`src/rtl/seg7_pkg.sv`:
```
// Shared constants for the countdown digit bus and the 7-segment display side.
// Segment patterns are active-high, ordered {g,f,e,d,c,b,a}.
package seg7_pkg;

   localparam int NUM_DIGITS = 6;

   typedef logic [3:0] code_t;
   typedef logic [6:0] pat_t;

   localparam code_t CODE_F    = 4'hA;
   localparam code_t CODE_U    = 4'hB;
   localparam code_t CODE_C    = 4'hC;
   localparam code_t CODE_DASH = 4'hD;

   localparam pat_t PAT_0     = 7'h3F;
   localparam pat_t PAT_1     = 7'h06;
   localparam pat_t PAT_2     = 7'h5B;
   localparam pat_t PAT_3     = 7'h4F;
   localparam pat_t PAT_4     = 7'h66;
   localparam pat_t PAT_5     = 7'h6D;
   localparam pat_t PAT_6     = 7'h7D;
   localparam pat_t PAT_7     = 7'h07;
   localparam pat_t PAT_8     = 7'h7F;
   localparam pat_t PAT_9     = 7'h6F;
   localparam pat_t PAT_F     = 7'h71;
   localparam pat_t PAT_U     = 7'h3E;
   localparam pat_t PAT_C     = 7'h39;
   localparam pat_t PAT_DASH  = 7'h40;
   localparam pat_t PAT_BLANK = 7'h00;

endpackage

```
`src/rtl/seg7_decode.sv`:
```
// Combinational 4-bit display code to active-high {g,f,e,d,c,b,a} pattern.
// Codes E and F render blank.
module seg7_decode
   import seg7_pkg::*;
(
   input  logic [3:0] code,
   output logic [6:0] pattern
);

   always_comb begin
      pattern = PAT_BLANK;
      case (code)
         4'h0:      pattern = PAT_0;
         4'h1:      pattern = PAT_1;
         4'h2:      pattern = PAT_2;
         4'h3:      pattern = PAT_3;
         4'h4:      pattern = PAT_4;
         4'h5:      pattern = PAT_5;
         4'h6:      pattern = PAT_6;
         4'h7:      pattern = PAT_7;
         4'h8:      pattern = PAT_8;
         4'h9:      pattern = PAT_9;
         CODE_F:    pattern = PAT_F;
         CODE_U:    pattern = PAT_U;
         CODE_C:    pattern = PAT_C;
         CODE_DASH: pattern = PAT_DASH;
         default:   pattern = PAT_BLANK;
      endcase
   end

endmodule

```
`src/rtl/seg7_scan_driver.sv`:
```
// Six-digit multiplexed 7-segment driver: prescaled slot scan, per-frame input
// snapshot, message mode, decimal points, anti-ghost dead time and blink.
module seg7_scan_driver
   import seg7_pkg::*;
#(
   parameter int SCAN_DIV    = 50000,
   parameter int DEAD_CYC    = 64,
   parameter int BLINK_SLOTS = 1200,
   parameter bit SEG_ACT_LOW = 1'b1,
   parameter bit AN_ACT_LOW  = 1'b1
) (
   input  logic       clk,
   input  logic       reset_n,
   input  logic [3:0] min,
   input  logic [3:0] seg2,
   input  logic [3:0] seg1,
   input  logic [3:0] deci,
   input  logic [3:0] centi,
   input  logic [3:0] milli,
   input  logic       blink_en,
   output logic [6:0] seg,
   output logic       dp,
   output logic [5:0] an
);

   localparam int PW = $clog2(SCAN_DIV);
   localparam int BW = (BLINK_SLOTS > 1) ? $clog2(BLINK_SLOTS) : 1;

   logic [PW-1:0] pcnt;
   logic [2:0]    idx;
   logic [BW-1:0] bcnt;
   logic          bphase;
   logic          tick;
   logic [3:0]    snap [NUM_DIGITS];

   logic [3:0]    cur_code;
   logic [6:0]    cur_pat;
   logic          msg;
   logic          out_en;
   logic [6:0]    seg_hi;
   logic          dp_hi;
   logic [5:0]    an_hi;

   assign tick = (pcnt == PW'(SCAN_DIV - 1));

   always_ff @(posedge clk or negedge reset_n) begin
      if (!reset_n) begin
         pcnt   <= '0;
         idx    <= '0;
         bcnt   <= '0;
         bphase <= 1'b1;
      end else begin
         pcnt <= tick ? '0 : pcnt + 1'b1;
         if (tick) begin
            idx <= (idx == 3'd5) ? '0 : idx + 3'd1;
            if (bcnt == BW'(BLINK_SLOTS - 1)) begin
               bcnt   <= '0;
               bphase <= ~bphase;
            end else begin
               bcnt <= bcnt + 1'b1;
            end
         end
      end
   end

   // All six digits latch together at the frame wrap so a frame never tears.
   always_ff @(posedge clk or negedge reset_n) begin
      if (!reset_n) begin
         for (int unsigned i = 0; i < NUM_DIGITS; i++) snap[i] <= '0;
      end else if (tick && idx == 3'd5) begin
         snap[5] <= min;
         snap[4] <= seg2;
         snap[3] <= seg1;
         snap[2] <= deci;
         snap[1] <= centi;
         snap[0] <= milli;
      end
   end

   always_comb begin
      cur_code = '0;
      case (idx)
         3'd0:    cur_code = snap[0];
         3'd1:    cur_code = snap[1];
         3'd2:    cur_code = snap[2];
         3'd3:    cur_code = snap[3];
         3'd4:    cur_code = snap[4];
         3'd5:    cur_code = snap[5];
         default: cur_code = '0;
      endcase
   end

   seg7_decode u_decode (
      .code    (cur_code),
      .pattern (cur_pat)
   );

   always_comb begin
      msg    = (snap[5] == CODE_F);
      out_en = (pcnt >= PW'(DEAD_CYC)) && !(blink_en && !bphase);
      seg_hi = '0;
      dp_hi  = 1'b0;
      an_hi  = '0;
      if (out_en) begin
         an_hi  = 6'b1 << idx;
         seg_hi = (msg && (idx == 3'd0 || idx == 3'd1)) ? PAT_BLANK : cur_pat;
         dp_hi  = !msg && (idx == 3'd5 || idx == 3'd3);
      end
   end

   // Polarity is applied only here; everything upstream is active-high.
   always_ff @(posedge clk or negedge reset_n) begin
      if (!reset_n) begin
         seg <= {7{SEG_ACT_LOW}};
         dp  <= SEG_ACT_LOW;
         an  <= {6{AN_ACT_LOW}};
      end else begin
         seg <= seg_hi ^ {7{SEG_ACT_LOW}};
         dp  <= dp_hi ^ SEG_ACT_LOW;
         an  <= an_hi ^ {6{AN_ACT_LOW}};
      end
   end

endmodule

```
`config.mk`:
```
export PLATFORM = ihp-sg13g2
export DESIGN_NAME = seg7_scan_driver
export DESIGN_NICKNAME = d
export VERILOG_FILES = /design/src/rtl/seg7_pkg.sv /design/src/rtl/seg7_decode.sv /design/src/rtl/seg7_scan_driver.sv
export SDC_FILE = /design/constraint.sdc
export NUM_CORES = 1
export LEC_CHECK = 0
export ABC_CLOCK_PERIOD_IN_PS = 1600
export BUFFER_PORTS_ARGS = -buffer_cell sg13g2_buf_2
export CAP_MARGIN = 20
export CORE_MARGIN = 30
export CORE_UTILIZATION = 40
export DETAILED_ROUTE_END_ITERATION = 16
export PLACE_DENSITY = 0.72
export SYNTH_ARGS = -nofsm -noshare
export SYNTH_HDL_FRONTEND = slang
export SYNTH_SLANG_ARGS = --single-unit
```
`constraint.sdc`:
```
create_clock -name clk -period 1.6 [get_ports clk]
set_input_delay 0.24 -clock clk [delete_from_list [all_inputs] [get_ports clk]]
set_output_delay 0.24 -clock clk [all_outputs]
set_load 0.01 [all_outputs]
```
==> summary.md <==
| Metric | Value |
|---|---|
| Status | finished with violations |
| Failing checks | fanout limit |
| Sequential area share after synthesis | 0.561 |
| Die Ht | 183 um |
| CP max-delay cell | nor4_1 |
| ANT cells | 0 |
| Final Hold Vio Count | 0 |
| Final instance area | 6920 um2 |
| Pins over their fanout limit | 1 |
| Slew Viols, Final | 0 |
| Clock Tree Root | buf_4 |
| Critical Path RT | 1.82 ns |
| Xor/xnor share of the synthesized area | 0.0554 |
| Slew headroom | 0.888 |
| Reg-to-Reg End | snap[11] |
| Mapped Area | 6020 um2 |
| Maximum vdd drop | 0.00452 V |
| Metal2 wire length | 5.33 mm |
| YS warnings | 1 |
| Beginning of the worst register-to-register path | pcnt[10] |
| IO Port Bufs | 40 |
| RSZ-0062 raised after global routing | yes |
| Total wire length | 9.75 mm |
| Metal4 WL post-DR | 189 um |
| Period utilization | 0.941 |
| Worst path cell trace | nor4_2, nand2b_2, nor4_1, nand3_1, buf_2, buf_1, mux2_1 |
| Syn Inst Count | 301 |
| Clock share of power | 0.337 |
| Worst Setup EP | snap[11] |
| Final std cells w/o fill | 391 |
| Top Family by Delay on Critical Path | simple AND/OR/NAND/NOR gates |
| Slew @ Worst Pin | 0.282 ns |
| Final setup viols | 0 |
| Die width | 183 um |
| Drt wl/cell | 24.9 um |
| PD cells | 535 nW/um2 |
| Final HPWL DP | 7.63 mm |
| Max-cap violations | 0 |
| CP Depth | 7 |
| Final GP Congestion | 0.505 |
| CP max stage delay | 0.26 ns |
| Syn avg cell area | 20.0 um2 |
| Total grt overflow | 0 |
| Largest net degree at the start of global routing | 17 |
| CTS buffer count | 17 |
| Global-route wire length before repair | 15.8 mm |
| Register share of total power | 0.634 |
| Skew-Pair Late Insertion Delay | 0.33 ns |
| Post-layout minimum cycle time | 1.51 ns |
| Vias in the first global route | 2446 |
| R2R Setup Slk | 0.09 ns |
| Clock-pin slew on the worst setup and hold paths | 0.03 ns |
| Area grow syn2layout | 14.8% |
| Post-synthesis compound-gate area fraction | 0.0587 |
| Post-synthesis register bit count | 69 |
| Mux contribution to synthesized area | 0.0976 |
| Via/cell ratio | 5.93 |
| Post-route core utilization | 0.467 |
| GRT Overall Usage | 0.0418 |
| Commonest non-fill, non-tap cell in the layout | dfrbpq_1 |
| First-pass DRT Iterations | 5 |
| Final Skew | 0.00399 ns |
| Num rows | 32 |
| Initial antenna violation count | 0 |
| Largest family of logic cells by synthesized area | simple AND/OR/NAND/NOR gates |
| Share of layout cells above drive strength 1 | 0.194 |
| Switching Fraction | 0.146 |
| Post-place instance area | 6430 um2 |
| Cell variety after synth | 36 |
| WP data arrival | 1.72 ns |
| CP startpoint kind | register |
| Hold Path Class | primary input to register |
| N_taps | 0 |
| Final antenna-violating net count | 0 |
| H-tree depth | 4 |
| Residual DRC count | 0 |
| NumNets Final | 409 |
| Io pins | 41 |
| Hold slack | 0.0967 ns |
| Die Area | 33400 um2 |
| Clock Sinks | 69 |
| Core ar. | 14800 um2 |
| Post-Place Cells | 360 |
| Switching pwr | 0.000541 W |
| CTS tree | built |
| R2R depth | 7 |
| Starting density of the core | 0.407 |
| Hold_sp | seg2[0] |
| Comb power frac | 0.029 |
| Post-synthesis simple-gate area fraction | 0.172 |
| Critical Path End Type | register |
| Clock buffer depth | 2 |
| Net count after synthesis | 328 |
| Leakage power | 529 nW |
| CP max FO | 8 |
| Metal3 routed WL | 4.23 mm |
| Most frequent cells in the layout | 69 x dfrbpq_1, 45 x buf_2, 35 x inv_1 |
| Critical path launch point | pcnt[10] |
| Number of DRC markers in iteration 0 | 185 |
| Crit path kind | register to register |
| Int Power | 0.00316 W |
| Crit path buffers/inverters | 2 |
| Fmax achieved | 664 MHz |
| Fillers | 879 |
| Vias | 2317 |
| Hold_buf cts | 0 |
## synthesized netlist by cell type, drive strengths merged
cell type  count  area [um2]
nand3b         2        25.4
dfrbpq        69        3380
nand3          6        54.4
a21o           2        25.4
a221oi         8         116
a21oi         10        90.7
mux2          30         550
o21ai         11        99.8
inv           25         138
nand4          4        43.5
and3           4        50.8
a22oi          2        21.7
xor2           7         102
nor2b          4        36.3
xnor2         16         232
or3            2        25.4
buf           13         196
or4            1        14.5
or2            3        27.2
nor2          16         116
and2          10        90.7
nor3           7        70.8
nand2b        15         152
nor4           9         142
nand2         23         171
mux4           1        38.1
and4           1        14.5
## worst min path at each step
stage,endpoint,slack (ns),depth (start not counted)
2_1_floorplan,bcnt[1],0.26,1
3_3_place_gp,bcnt[3],0.27,1
3_5_place_dp,pcnt[3],0.27,1
4_1_cts,snap[4],0.08,2
5_1_grt,snap[19],0.06,2
6_report,snap[4],0.1,2
## kinds of logic (layout without fill, tap and decap cells)
group,count (synthesis),count (layout)
flip-flops,69,69
multiplexers,31,31
AO/OA/AOI/OAI,33,33
AND/OR/NAND/NOR,107,107
buffers and inverters,38,128
XOR/XNOR,23,23
## repair_timing
| item | CTS | global route |
|---|---|---|
| setup buffers | 0 | 3 |
| setup endpoints to repair | 0 | 7 |
| resized for setup | 0 | 1 |
## per-layer routing
metal	global-route usage	up-vias	part of all wire
Metal1	-	1251	-
Metal2	0.109	1025	0.55
Metal3	0.0632	41	0.43
Metal4	0	0	0.019
Metal5	0	-	0
## power groups by stage
| stage | combinational [W] | clock (W) | sequential, W |
|---|---|---|---|
| 5_1_grt | 0.000118 | 0.00135 | 0.00234 |
| 3_3_place_gp | 0.000101 | 0 | 0.00237 |
| 4_1_cts | 0.000106 | 0.00127 | 0.00234 |
| 6_report | 0.000107 | 0.00125 | 0.00234 |
| 3_5_place_dp | 0.000105 | 0 | 0.00237 |
| 2_1_floorplan | 0.0000485 | 0 | 0.00236 |
## flip-flops by register name (all words and copies together), names as in the netlist
name / flops
pcnt: 16
idx: 3
dp: 1
bcnt: 11
an: 6
snap: 24
seg: 7
bphase: 1
## through the flow
step	TNS, ns	setup WS (ns)	power, W
final	0	0.0945	0.00370
after CTS	0	0.0745	0.00372
after floorplan	0	0.319	0.00241
after detailed placement	0	0.0824	0.00247
after global placement	0	0.120	0.00247
after global routing	-0.00837	-0.00484	0.00381
## cell type report
cell class                      count  area, um2  share of cell area
Multi-Input combinational cell    194       2320               0.336
Clock inverter                     11       59.9             0.00866
Inverter                           25        138              0.0199
Clock buffer                       17        392              0.0567
Sequential cell                    69       3380               0.489
Timing Repair Buffer               75        626              0.0905
Power figures use the tool's default switching activity.
